==> config.mk <==
export PLATFORM = asap7
export DESIGN_NAME = pipe_hazard_ctrl
export DESIGN_NICKNAME = d
export VERILOG_FILES = /design/src/rtl/pipe_hazard_ctrl_pkg.sv /design/src/rtl/pipe_hazard_ctrl_fwd_sel.sv /design/src/rtl/pipe_hazard_ctrl.sv
export SDC_FILE = /design/constraint.sdc
export NUM_CORES = 1
export LEC_CHECK = 0
export BUFFER_PORTS_ARGS = -buffer_cell BUFx2_ASAP7_75t_R
export CAP_MARGIN = 20
export CORE_MARGIN = 0.5
export CORE_UTILIZATION = 41
export CORNER = TC
export CTS_CLUSTER_DIAMETER = 50
export DETAILED_ROUTE_END_ITERATION = 12
export GPL_TIMING_DRIVEN = 0
export PLACE_DENSITY_LB_ADDON = 0.12
export SYNTH_ARGS = -nofsm -noshare
export SYNTH_HDL_FRONTEND = slang
export SYNTH_SLANG_ARGS = --single-unit
==> constraint.sdc <==
# times in ps, capacitances in fF
create_clock -name clk -period 430 [get_ports clk]
set_input_delay 43 -clock clk [delete_from_list [all_inputs] [get_ports clk]]
set_output_delay 43 -clock clk [all_outputs]
set_load 1 [all_outputs]
==> src/rtl/pipe_hazard_ctrl_pkg.sv <==
// Shared types for the pipeline hazard/forwarding controller.
//   fwd_sel_e  : EX-stage operand mux select encoding
//   hz_state_e : hazard controller FSM states
//   STAGE_*    : values of the BR_STAGE parameter
package riscv_pipe_pkg;

    typedef enum logic [1:0] {
        FWD_RF  = 2'b00,
        FWD_WB  = 2'b01,
        FWD_MEM = 2'b10
    } fwd_sel_e;

    typedef enum logic [1:0] {
        S_RUN,
        S_LU_STALL,
        S_FREEZE
    } hz_state_e;

    localparam int unsigned STAGE_EX  = 2;
    localparam int unsigned STAGE_MEM = 3;

endpackage

==> src/rtl/pipe_hazard_ctrl_fwd_sel.sv <==
// Forwarding select for one EX-stage operand.
//   rs                     : source register of the ID_EX instruction
//   mem_rd / mem_regwrite  : EX_MEM destination and write flag
//   wb_rd  / wb_regwrite   : MEM_WB destination and write flag
//   sel                    : FWD_MEM, FWD_WB or FWD_RF (x0 is never forwarded)
module fwd_sel
    import riscv_pipe_pkg::*;
#(
    parameter int unsigned REG_AW = 5
) (
    input  logic [REG_AW-1:0] rs,
    input  logic [REG_AW-1:0] mem_rd,
    input  logic              mem_regwrite,
    input  logic [REG_AW-1:0] wb_rd,
    input  logic              wb_regwrite,
    output fwd_sel_e          sel
);

    always_comb begin
        sel = FWD_RF;
        // EX_MEM holds the younger result, so it wins over MEM_WB
        if (mem_regwrite && (mem_rd != '0) && (mem_rd == rs))
            sel = FWD_MEM;
        else if (wb_regwrite && (wb_rd != '0) && (wb_rd == rs))
            sel = FWD_WB;
    end

endmodule

==> src/rtl/pipe_hazard_ctrl.sv <==
// Hazard / forwarding controller for a 5-stage RISC-V pipeline.
//   Inputs : reset (async, active-low), ID/EX/MEM/WB register indices and
//            control flags, br_taken (resolved in stage BR_STAGE), dmem_busy.
//   Outputs: forward_a/forward_b operand selects, stage write enables,
//            stage flushes, saturating stall_cnt / flush_cnt.
// Priority each cycle: dmem_busy > br_taken > load-use stall.
module pipe_hazard_ctrl
    import riscv_pipe_pkg::*;
#(
    parameter int unsigned REG_AW   = 5,
    parameter int unsigned LOAD_LAT = 1,
    parameter int unsigned BR_STAGE = 3,
    parameter int unsigned CNT_W    = 32
) (
    input  logic              clk,
    input  logic              reset,
    input  logic [REG_AW-1:0] id_rs1,
    input  logic [REG_AW-1:0] id_rs2,
    input  logic              id_rs1_used,
    input  logic              id_rs2_used,
    input  logic [REG_AW-1:0] ex_rs1,
    input  logic [REG_AW-1:0] ex_rs2,
    input  logic [REG_AW-1:0] ex_rd,
    input  logic              ex_memread,
    input  logic [REG_AW-1:0] mem_rd,
    input  logic              mem_regwrite,
    input  logic [REG_AW-1:0] wb_rd,
    input  logic              wb_regwrite,
    input  logic              br_taken,
    input  logic              dmem_busy,
    output logic [1:0]        forward_a,
    output logic [1:0]        forward_b,
    output logic              pc_write,
    output logic              if_id_write,
    output logic              ex_mem_write,
    output logic              mem_wb_write,
    output logic              if_id_flush,
    output logic              id_ex_flush,
    output logic              ex_mem_flush,
    output logic [CNT_W-1:0]  stall_cnt,
    output logic [CNT_W-1:0]  flush_cnt
);

    localparam logic       BR_IN_MEM = (BR_STAGE == STAGE_MEM);
    localparam logic [2:0] LU_INIT   = 3'(LOAD_LAT - 1);

    hz_state_e  state, state_nx;
    logic [2:0] lu_cnt, lu_nx;
    logic       br_pend, pend_nx;
    logic       lu_hit, resume_lu, flush_go;
    fwd_sel_e   sel_a, sel_b;

    fwd_sel #(.REG_AW(REG_AW)) u_fwd_a (
        .rs(ex_rs1), .mem_rd(mem_rd), .mem_regwrite(mem_regwrite),
        .wb_rd(wb_rd), .wb_regwrite(wb_regwrite), .sel(sel_a)
    );

    fwd_sel #(.REG_AW(REG_AW)) u_fwd_b (
        .rs(ex_rs2), .mem_rd(mem_rd), .mem_regwrite(mem_regwrite),
        .wb_rd(wb_rd), .wb_regwrite(wb_regwrite), .sel(sel_b)
    );

    assign lu_hit = ex_memread && (ex_rd != '0) &&
                    ((id_rs1_used && (id_rs1 == ex_rd)) ||
                     (id_rs2_used && (id_rs2 == ex_rd)));

    // Leaving S_FREEZE, the release cycle already behaves as the state we
    // return to, so a saved load-use count resumes without losing a cycle.
    assign resume_lu = (state == S_LU_STALL) ||
                       ((state == S_FREEZE) && (lu_cnt != '0));

    always_comb begin
        forward_a    = sel_a;
        forward_b    = sel_b;
        pc_write     = 1'b1;
        if_id_write  = 1'b1;
        ex_mem_write = 1'b1;
        mem_wb_write = 1'b1;
        if_id_flush  = 1'b0;
        id_ex_flush  = 1'b0;
        ex_mem_flush = 1'b0;
        flush_go     = 1'b0;
        state_nx     = S_RUN;
        lu_nx        = lu_cnt;
        pend_nx      = 1'b0;

        if (dmem_busy) begin
            // whole pipe frozen; a branch seen now is remembered, lu_cnt held
            pc_write     = 1'b0;
            if_id_write  = 1'b0;
            ex_mem_write = 1'b0;
            mem_wb_write = 1'b0;
            state_nx     = S_FREEZE;
            pend_nx      = br_pend | br_taken;
        end else if (br_taken || ((state == S_FREEZE) && br_pend)) begin
            // branch flush also aborts any load-use stall in progress
            if_id_flush  = 1'b1;
            id_ex_flush  = 1'b1;
            ex_mem_flush = BR_IN_MEM;
            flush_go     = 1'b1;
            lu_nx        = '0;
        end else if (resume_lu) begin
            pc_write     = 1'b0;
            if_id_write  = 1'b0;
            id_ex_flush  = 1'b1;
            lu_nx        = lu_cnt - 3'd1;
            state_nx     = (lu_cnt <= 3'd1) ? S_RUN : S_LU_STALL;
        end else if (lu_hit) begin
            pc_write     = 1'b0;
            if_id_write  = 1'b0;
            id_ex_flush  = 1'b1;
            lu_nx        = LU_INIT;
            state_nx     = (LOAD_LAT > 1) ? S_LU_STALL : S_RUN;
        end
    end

    always_ff @(posedge clk or negedge reset) begin
        if (!reset) begin
            state     <= S_RUN;
            lu_cnt    <= '0;
            br_pend   <= 1'b0;
            stall_cnt <= '0;
            flush_cnt <= '0;
        end else begin
            state   <= state_nx;
            lu_cnt  <= lu_nx;
            br_pend <= pend_nx;
            if (!pc_write && (stall_cnt != '1))
                stall_cnt <= stall_cnt + CNT_W'(1);
            if (flush_go && (flush_cnt != '1))
                flush_cnt <= flush_cnt + CNT_W'(1);
        end
    end

endmodule

== After elaboration in Yosys (flattened, before gate mapping) ==
Index checks and enable logic that the tools add are counted.
Operators by class
  mux-type cells: 23
  magnitude comparators: 1
  equality and inequality tests: 10
  add/subtract/negate cells: 3
  reduce and logical (&&, ||, !) cells: 24
  bitwise logic cells: 2
Operators with widths (count)
  $add A32 B1 Y32 const B: 2
  $ne A32 B32 Y1 const B: 2
  $eq A5 B5 Y1: 6
  $mux W1: 17
  $reduce_bool A5 Y1: 3
  $logic_and A1 B1 Y1: 14
  $mux W3: 3
  $mux W2: 3
  $reduce_bool A3 Y1: 2
  $le A3 B1 Y1 const B: 1
  $logic_or A1 B1 Y1: 3
  $sub A3 B1 Y3 const B: 1
  $eq A2 B1 Y1 const B: 1
  $eq A2 B2 Y1 const B: 1
  $reduce_and A2 Y1: 1
  $logic_not A1 Y1: 1
  $not A1 Y1: 1
  $or A1 B1 Y1: 1
Storage, ports and cells
  flip-flop bits (word level): 70
  output and inout bits: 75
  input port bits: 44

== Longest topological paths before layout ==
Gate-level depths: netlist (run 1).
  depth after elaboration: 10
  mapped depth: 9

== Modules after synthesis ==
From an unflattened synthesis (run 1), not the netlist that was laid out.
Second synthesis, totals
  cells, all modules: 417
  area total of the unflattened synthesis: 61.805 µm²
Modules (own cells, without submodules)
  pipe_hazard_ctrl: cells an instance 375, times used 1, area each 56.323 µm², sequential area each 26.536 µm²
  fwd_sel: cells an instance 21, times used 2, area each 2.741 µm², sequential area each 0.000 µm²

== Least setup slack after synthesis (run 1) ==
OpenSTA, ideal clock, no wires.
  path kind: register -> register
  from: register flush_cnt[11]
  to: register flush_cnt[29]
  data arrival time: 350.2 ps
  cell stages (with the launch flop): 8
  clock period less this slack: 375.8 ps
  setup slack: 54.2 ps
  cell sequence: DFFASRHQNx1 > OR5x1 > OR5x1 > OR5x1 > OR3x1 > BUFx6f > OR4x1 > XNOR2x1
On the way
  word-level cells in the longest chain between the ends: 2
  elaborated cells on any way between the ends: 3
  classes of those cells: add/sub: 1; eq/ne: 1; reduce/logical: 1
Ends and longest elaborated chain
  start, declared: line pipe_hazard_ctrl.sv:41  | output logic [CNT_W-1:0] flush_cnt
  start signal, assigned: line pipe_hazard_ctrl.sv:131  | flush_cnt <= flush_cnt + CNT_W'(1);
  parallel branches: the longest is 2 deep, another holds $add A32 B1 Y32
Parallel ways; which one is timed is not known.
A chain may end at the register's enable or synchronous reset.

== Worst setup path after layout (run 1) ==
  from: register lu_cnt[2]
  to: output port pc_write
On the way
  word-level cells in the longest chain between the ends: 6
Ends and longest elaborated chain
  start, declared: line pipe_hazard_ctrl.sv:48  | logic [2:0] lu_cnt, lu_nx;
  start signal, assigned: line pipe_hazard_ctrl.sv:126  | lu_cnt <= lu_nx;
  $reduce_bool A3 Y1: line pipe_hazard_ctrl.sv:70  | ((state == S_FREEZE) && (lu_cnt != '0));
  $logic_and A1 B1 Y1: line pipe_hazard_ctrl.sv:70
  $logic_or A1 B1 Y1: line pipe_hazard_ctrl.sv:69  | assign resume_lu = (state == S_LU_STALL) ||
  $mux W1: line pipe_hazard_ctrl.sv:102  | end else if (resume_lu) begin
  $mux W1: line pipe_hazard_ctrl.sv:95  | end else if (br_taken || ((state == S_FREEZE) && br_pend)) begin
  $mux W1: line pipe_hazard_ctrl.sv:87  | if (dmem_busy) begin
  end, declared: line pipe_hazard_ctrl.sv:33  | output logic pc_write,
Every way passes these cells.

==> metrics.txt, run 1 <==
1st-iter DRT viols 95; Vias 4407; run status completed; Die H 13.2 um; Unique masters post-synth 28; Final Hold Fails 0; die width 13.2 um; Worst Path Arrival 364 ps; Yosys warning total 1; Num CTS Buffers 9; CP Cell Sequence AND3x1 > NOR3x1 > AO21x1 > AO221x2 > INVx1 > BUFx4f > BUFx2 > BUFx2; P&R area growth vs syn 28.1%; Final #Nets 657; kind of critical path reg -> out; fraction of layout cells with a size suffix above 1 42.2%; HPWL after detailed placement 900 um; Post-synth top flop DFFASRHQNx1; # fillers 776; Fin Hold WS 3.35 ps; fin crit share 94.6%; min cycle time layout 407 ps; row count 44; Global Route Usage Sum 8.53%; die area 173 um2; Finish-stage setup viols 0; max frequency 2460 MHz; Port Buffers 118; io pins 119; FF-to-FF path depth 7; largest net degree at the start of global routing 71; remaining antenna violation count 0; CP Capture Type output port; clock-pin slew on the worst setup and hold paths 23 ps; most frequent cell on the critical path BUFx2; # diodes 0; Worst Clk Skew 4.59 ps; clk sinks 70; CTS Root Cell BUFx4; Core Region 144 um2; required time at the endpoint of the critical path 387 ps; total iterations of the first detailed-routing run 3; DRC violations left 0; fin. max-slew vios 0; leakage 56.3 nW; WL/cell 1.65 um; #FFs+latches synth 70; GP Congestion 0.544; Skew-Pair Late Insertion Delay 64 ps; Slew @ Worst Pin 95.2 ps; relative slew slack 70.3%; IR drop worst, VDD 1.77 mV; number of vias per cell 6.24; RSZ-0062 raised after global routing no; Crit path largest cell delay 67 ps; Worst Hold Class in -> async; Multi-input gate area 29.8 um2; H-tree levels 3; Register Area 26.5 um2; Starting Density 42.2%; CTS tree done; Max Buffers Root-to-Sink 2; Total Wirelength 1.17 mm; GRT overflow 0; sequential-to-total area share from yosys stat 43.7%; Post-synth ARST share 100%; Worst path slowest cell DFFASRHQNx1; critical-path maximum fanout 20; first-pass GRT wire length 1.93 mm; Setup TNS 0 ps; mapped cell area 60.7 um2; CP Launch Type flip-flop; number of global-route vias before repair 4314; P per Cell Area 7340 nW/um2; synthesized area per cell 0.148 um2; Post-Syn Instances 410; Max-Cap Viols 0
-- layer usage --
layer,track usage (%),up-vias,wire [um],share of wire (%)
M1,-,1688,-,-
M2,19.1,2405,449,39
M3,16.4,235,571,49
M4,2.80,79,88,7.5
M5,3.66,0,57,4.9
M6,0,0,0,0
M7,0,-,0,0
-- cell type report --
type / instances / share of cell area (%)
Buffer: 11 / 1.18
Timing Repair Buffer: 124 / 12.3
Inverter: 76 / 4.27
Sequential cell: 70 / 34.1
Clock buffer: 15 / 2.42
Tap cell: 88 / 3.30
Multi-Input combinational cell: 251 / 38.4
Tie cell: 70 / 3.94
Clock inverter: 1 / 0.0937
-- cell usage after synthesis (7+ instances only) --
cell,instances,area share [%]
AND2x2,16,2.3
AND3x1,12,1.7
AOI21x1,7,1.3
BUFx2,10,1.2
DFFASRHQNx1,70,44
INVx1,76,5.5
NOR2x1,14,2.0
OA21x2,11,1.8
OR2x2,8,1.2
OR3x1,28,4.0
OR4x1,27,4.5
OR5x1,16,3.1
XNOR2x2,73,19
-- state kept, by name (all words and copies together), names as in the netlist --
| register | cells |
|---|---|
| br_pend | 1 |
| flush_cnt | 32 |
| lu_cnt | 3 |
| stall_cnt | 32 |
| state | 2 |
-- cell families (layout without fill, tap and decap cells) --
group	count (synthesis)	in the layout	share of synthesized area (%)
xor+xnor	76	76	20.2
other cells	1	70	0.0721
compound gates	36	36	6.63
flops	70	70	43.7
simple gates	139	139	22.4
buf+inv	88	227	7.06
-- power by group --
group / internal (mW) / total (mW) / switching [mW] / leakage (nW)
Clock: 0.0817 / 0.149 / 0.0676 / 2.52
Sequential: 0.206 / 0.240 / 0.0340 / 12.5
Combinational: 0.105 / 0.182 / 0.0771 / 41.2
-- path summary, 6_finish.rpt --
check,startpoint,endpoint,slack [ps]
setup / recovery,lu_cnt[2],pc_write,23
hold / removal,reset,stall_cnt[8],3
setup reg to reg,flush_cnt[11],flush_cnt[30],28
hold reg to reg,flush_cnt[31],flush_cnt[31],58
max in group asynchronous,reset,flush_cnt[23],349
min in group clk,dmem_busy,state[1],5
-- placed cells by master (no fill, tap or decap), drive strengths merged, types with 2 or more instances in the layout --
cell       Yosys  final
AND4           5      5
AO221          2      2
XNOR2         76     76
TIEHI          1     70
OR4           27     27
INV           76     77
OAI21          6      6
OR5           16     16
OA21          11     11
OR2            8      8
BUF           12    150
NOR2          14     14
NOR3           5      5
AOI21          7      7
AND3          12     12
NAND2          4      4
AND2          16     16
OR3           28     28
AND5           4      4
AO21           6      6
DFFASRHQN     70     70
-- repair_timing --
| item | in CTS | in global routing |
|---|---|---|
| setup endpoints to repair | 2 | 1 |
| hold buffers | 1 | 1 |
| cloned | 0 | 0 |
| gates resized for setup | 1 | 2 |
| hold endpoints to repair | 1 | 16 |
| setup buffers | 0 | 2 |
-- metrics by stage --
step / area, um2 / util, % / std cells / power, mW / worst slack [ps]
CTS: 76.8 / 53.5 / 701 / 0.573 / 7.73
floorplan: 63.7 / - / 479 / 0.361 / 54.2
detailed placement: 74.9 / 52.1 / 685 / 0.426 / 30.0
finish: 77.8 / 54.1 / 706 / 0.571 / 23.3
global route: 77.8 / 54.1 / 706 / 0.593 / 4.86
global placement: 74.9 / 52.1 / 685 / 0.424 / 34.9
-- critical path: cells and delay by family, from the launching register on --
family          cells  cell delay [ps]
simple gates        2               55
flops               1               67
compound gates      2               77
buf+inv             4               96
Note: power is estimated with default switching activity, not from simulation.
==> inputs of run 2 (changes only) <==
==> constraint.sdc (replaced) <==
# times in ps, capacitances in fF
create_clock -name clk -period 340 [get_ports clk]
set_input_delay 34 -clock clk [delete_from_list [all_inputs] [get_ports clk]]
set_output_delay 34 -clock clk [all_outputs]
set_load 1 [all_outputs]
==> metrics.txt, run 2 (synthesis gave the netlist of run 1 again) <==
run status finished with violations; failing checks negative setup slack; Place WS -48.5 ps; Slew @ Worst Pin 64.7 ps; P&R area growth vs syn 36.1%; Num CTS Buffers 9; relative slew slack 79.8%; DRC violations left 0; Setup TNS -22.5 ps; fraction of layout cells with a size suffix above 1 47.4%; 1st-iter DRT viols 63; leakage 65.4 nW; clk sinks 70; io pins 119; worst r2r src flush_cnt[13]; CTS Root Cell BUFx4; WL M2 468 um; CTS tree done; max frequency 2860 MHz; clock-pin slew on the worst setup and hold paths 21 ps; remaining antenna violation count 0; HPWL after detailed placement 903 um; number of vias per cell 6.18; first-pass GRT wire length 2.03 mm; final setup margin -10.2 ps; largest net degree at the start of global routing 71; Skew-Pair Late Insertion Delay 64 ps; Starting Density 42.2%; FF-to-FF End flush_cnt[30]; commonest non-fill, non-tap cells in the layout BUFx2, INVx1, XNOR2x2, DFFASRHQNx1, TIEHIx1; Final #Nets 704; die width 13.2 um; RSZ-0062 raised after global routing yes; placed instance area 75.1 um2; Regs by FF count flush_cnt x32, stall_cnt x32, lu_cnt x3; GP Congestion 0.551; Max Buffers Root-to-Sink 2; Vias 4640; Total Wirelength 1.26 mm; M3 routed WL 640 um; fin. max-slew vios 0; Core Region 144 um2; final core occ 57.5%; fin crit share 103%; # diodes 0; required time at the endpoint of the critical path 385 ps; die area 173 um2; CP Launch Type flip-flop; Max-Cap Viols 0; FF-to-FF setup slack -10 ps; Die H 13.2 um; min cycle time layout 350 ps; critical-path maximum fanout 8; most common cell after layout, fill and taps aside BUFx2; Multi-input gate area 30.4 um2; H-tree levels 3; WL/cell 1.68 um; Worst Clk Skew 4.47 ps; kind of critical path reg -> reg; Global Route Usage Sum 8.99%; row count 44; Worst Path Arrival 395 ps; CP Capture Type flip-flop; total iterations of the first detailed-routing run 2; Port Buffers 118; Register Area 26.5 um2; number of global-route vias before repair 4570; Design Area, Final 82.6 um2; Final Hold Fails 0; # fillers 777; GRT overflow 0; FF-to-FF path depth 7; IR drop worst, VDD 2.33 mV; Worst Hold Class in -> async; P per Cell Area 8870 nW/um2; Finish-stage setup viols 6; DR WL M4 95 um
## run 2: cell count changes in the layout (fill, tap and decap cells not counted), sizes merged
cell / change
INV: -1
BUF: +46
## run 2: critical path, stage by stage (launching register included)
cell         delay (ps)
DFFASRHQNx1          63
OR5x1                54
OR5x1                52
OR5x1                46
OR3x1                33
BUFx6f               23
OR3x1                30
XNOR2x2              29
## run 2: worst max path at each step
| stage | start | depth (start not counted) | endpoint |
|---|---|---|---|
| after floorplan | flush_cnt[11] | 7 | flush_cnt[30] |
| final | flush_cnt[13] | 7 | flush_cnt[30] |
| after global routing | lu_cnt[0] | 8 | pc_write |
| after global placement | flush_cnt[11] | 7 | flush_cnt[30] |
| after CTS | lu_cnt[0] | 9 | pc_write |
| after detailed placement | flush_cnt[11] | 7 | flush_cnt[30] |
## run 2: where the power goes
| part | leakage (nW) | switching (mW) | total (mW) | internal [mW] |
|---|---|---|---|---|
| Sequential | 12.5 | 0.0302 | 0.291 | 0.260 |
| Combinational | 50.8 | 0.119 | 0.275 | 0.155 |
| Clock | 2.06 | 0.0797 | 0.167 | 0.0875 |
| Total | 65.4 | 0.229 | 0.733 | 0.503 |
## run 2: metal layers
| layer | GRT usage [%] | part of all wire [%] | vias to the layer above |
|---|---|---|---|
| M1 | - | - | 1779 |
| M2 | 18.8 | 37 | 2521 |
| M3 | 18.7 | 51 | 264 |
| M4 | 2.87 | 7.6 | 76 |
| M5 | 3.40 | 4.1 | 0 |
| M6 | 0 | 0 | 0 |
| M7 | 0 | 0 | - |
## run 2: timing repair
item,4_1_cts,5_1_grt
setup endpoints to repair,52,45
endpoints found under the hold margin,2,14
pin swaps,12,32
setup buffers,33,14
hold buffers,3,2
gates cloned,2,0
gates resized for setup,18,10
## run 2: metrics by stage
| step | hold slack, ps | instances | total power [mW] |
|---|---|---|---|
| floorplan | 12.8 | 479 | 0.457 |
| global placement | 48.7 | 685 | 0.536 |
| detailed placement | 49.5 | 685 | 0.539 |
| CTS | 13.5 | 737 | 0.730 |
| global route | 5.71 | 751 | 0.761 |
| finish | 8.34 | 751 | 0.733 |
## run 2: cell type report
cell class	count	area share [%]
buffer	10	1.32
sequential	70	32.1
clock buffer	14	1.99
timing repair buffer	172	16.9
inverter	76	4.06
tie	70	3.71
tap	88	3.11
multi-input combinational	251	36.8
==> inputs of run 3 (changes only) <==
--- a/config.mk
+++ b/config.mk
@@ -5,6 +5,7 @@
 export SDC_FILE = /design/constraint.sdc
 export NUM_CORES = 1
 export LEC_CHECK = 0
+export ABC_AREA = 1
 export BUFFER_PORTS_ARGS = -buffer_cell BUFx2_ASAP7_75t_R
 export CAP_MARGIN = 20
 export CORE_MARGIN = 0.5
@@ -12,6 +13,7 @@
 export CORNER = TC
 export CTS_CLUSTER_DIAMETER = 50
 export DETAILED_ROUTE_END_ITERATION = 12
+export GPL_ROUTABILITY_DRIVEN = 0
 export GPL_TIMING_DRIVEN = 0
 export PLACE_DENSITY_LB_ADDON = 0.12
 export SYNTH_ARGS = -nofsm -noshare
==> metrics.txt, run 3 <==
run status completed; Worst path slowest cell DFFASRHQNx1; # diodes 0; Unique masters post-synth 37; Worst Hold Class in -> async; leakage 85.7 nW; HPWL after detailed placement 1.20 mm; Num CTS Buffers 9; remaining antenna violation count 0; critical path's top delay family simple AND/OR/NAND/NOR gates; P&R area growth vs syn 25.1%; Finished Layout Cells 954; Slew @ Worst Pin 85.0 ps; first-pass GRT wire length 2.51 mm; number of vias per cell 5.93; Post-Syn Instances 616; synthesized area per cell 0.134 um2; most common cell after layout, fill and taps aside BUFx2; commonest non-fill, non-tap cells in the layout BUFx2, NAND2x1, INVx1, DFFASRHQNx1, TIEHIx1; fraction of layout cells with a size suffix above 1 42.5%; M4 global-route usage 2.64%; count leader, synth NAND2x1; required time at the endpoint of the critical path 387 ps; CP Launch Type flip-flop; max frequency 3030 MHz; die area 230 um2; Regs by FF count flush_cnt x32, stall_cnt x32, lu_cnt x3; clk sinks 70; Global Route Usage Sum 8.41%; M2 usage 19.4%; CP Cell Sequence INVx8 > NAND2x2 > NOR2x2 > AND2x4 > NAND3x2 > NOR3x1 > AOI21x1 > BUFx3 > NAND2x1 > NAND2x2; Fin Hold WS 5.84 ps; synth cell count leaders NAND2x1, INVx1, DFFASRHQNx1; Setup TNS 0 ps; io pins 119; IR drop worst, VDD 2.59 mV; Design Area, Final 103 um2; Post-synth top flop DFFASRHQNx1; total iterations of the first detailed-routing run 4; Worst Clk Skew 4.19 ps; sequential-to-total area share from yosys stat 32.2%; Yosys top cell area share 32.2%; Final Hold Fails 0; most crowded layer after global routing M2; Final #Nets 889; kind of critical path reg -> reg; CP Capture Type flip-flop; #FFs+latches synth 70; Yosys warning total 1; critical-path maximum fanout 5; 1st-iter DRT viols 112; Place WS -16.1 ps; mapped cell area 82.5 um2; final core occ 52.2%; Max-Cap Viols 0; final setup margin 10.3 ps; P per Cell Area 7270 nW/um2; cell taking the most area after synthesis DFFASRHQNx1; fin crit share 97.0%; relative slew slack 73.4%; M3 Track Usage GR 16.5%; Starting Density 41.7%; # placed instances 908; Pwr Total 0.750 mW; fin. max-slew vios 0; DRC violations left 0; Skew-Pair Late Insertion Delay 64 ps; clock-pin slew on the worst setup and hold paths 24 ps; WL/cell 1.61 um; Core Region 198 um2; RSZ-0062 raised after global routing yes; Total Wirelength 1.54 mm; die width 15.2 um; CTS tree done; row count 52; Finish-stage setup viols 0; CTS Root Cell BUFx4; Vias 5661; H-tree levels 3; placed instance area 97.7 um2; Worst Path Arrival 376 ps; Die H 15.2 um; GRT overflow 0; synth top area cells DFFASRHQNx1, XOR2x2, NAND2x1, NAND2x2, NOR2x1; Max Buffers Root-to-Sink 2; most frequent cell on the critical path NAND2x2; Post-synth ARST share 100%; number of global-route vias before repair 5549; min cycle time layout 330 ps; largest net degree at the start of global routing 30; Crit path largest cell delay 80 ps; Port Buffers 117; Buf/Inv on CP 2
-- run 3: cell types whose count changed after synthesis, moves of 24 or more --
| cell | delta |
|---|---|
| NAND2x1 | +93 |
| NAND2x2 | +43 |
| NOR2x1 | +44 |
| OAI21x1 | +24 |
| XNOR2x2 | -62 |
| XOR2x2 | +62 |
-- run 3: cell type report --
| cell class | count | area (um2) |
|---|---|---|
| clock buffers | 14 | 1.91 |
| tie cells | 70 | 3.06 |
| fillers | 1119 | 94.7 |
| inverters | 103 | 5.12 |
| clock inverters | 2 | 0.204 |
| plain buffers | 12 | 1.69 |
| well taps | 104 | 3.03 |
| flip-flops and latches | 70 | 26.5 |
| multi-input cells | 429 | 49.7 |
| repair buffers | 150 | 12.0 |
-- run 3: worst register-to-register path, delay by kind of cell (launching register included) --
kind,cells,stage delay (ps)
flops,1,80
compound gates,1,38
buf+inv,2,55
simple gates,7,140
-- run 3: final timing paths --
check                             start       endpoint  slack, ps  depth (start not counted)
max reg2reg                stall_cnt[2]   stall_cnt[4]         10                         10
min reg2reg                   lu_cnt[2]      lu_cnt[2]         55                          1
max in group asynchronous         reset   stall_cnt[9]        285                          3
min in group clk               br_taken        br_pend         11                          3
min                               reset  stall_cnt[25]          6                          3
max                        stall_cnt[2]   stall_cnt[4]         10                         10
-- run 3: per-layer routing --
layer / wire length [um] / share of wire (%)
M6: 0 / 0
M3: 746 / 49
M2: 633 / 41
M4: 107 / 7.0
M7: 0 / 0
M5: 50 / 3.3
-- run 3: power breakdown --
group / internal, mW / total (mW) / switching (mW)
sequential: 0.200 / 0.230 / 0.0301
combinational: 0.157 / 0.316 / 0.159
clock: 0.110 / 0.203 / 0.0937
-- run 3: kinds of logic (layout without fill, tap and decap cells) --
group                     count (synthesis)  count (layout)  synth area share (%)
AOI/OAI and AO/OA                        69              69                  9.83
buffers and inverters                   116             281                  7.81
other                                     1              70                0.0530
DFF                                      70              70                  32.2
and+or+nand+nor                         286             286                  35.7
xor gates and xnor gates                 74              74                  14.4
-- run 3: what timing repair did --
| item | CTS | global route |
|---|---|---|
| cloned | 0 | 1 |
| setup buffers | 6 | 19 |
| resized for setup | 14 | 17 |
| pin swaps | 2 | 5 |
| endpoints found under the hold margin | 21 | 0 |
| hold buffers | 5 | 0 |
| endpoints found under the setup margin | 54 | 52 |
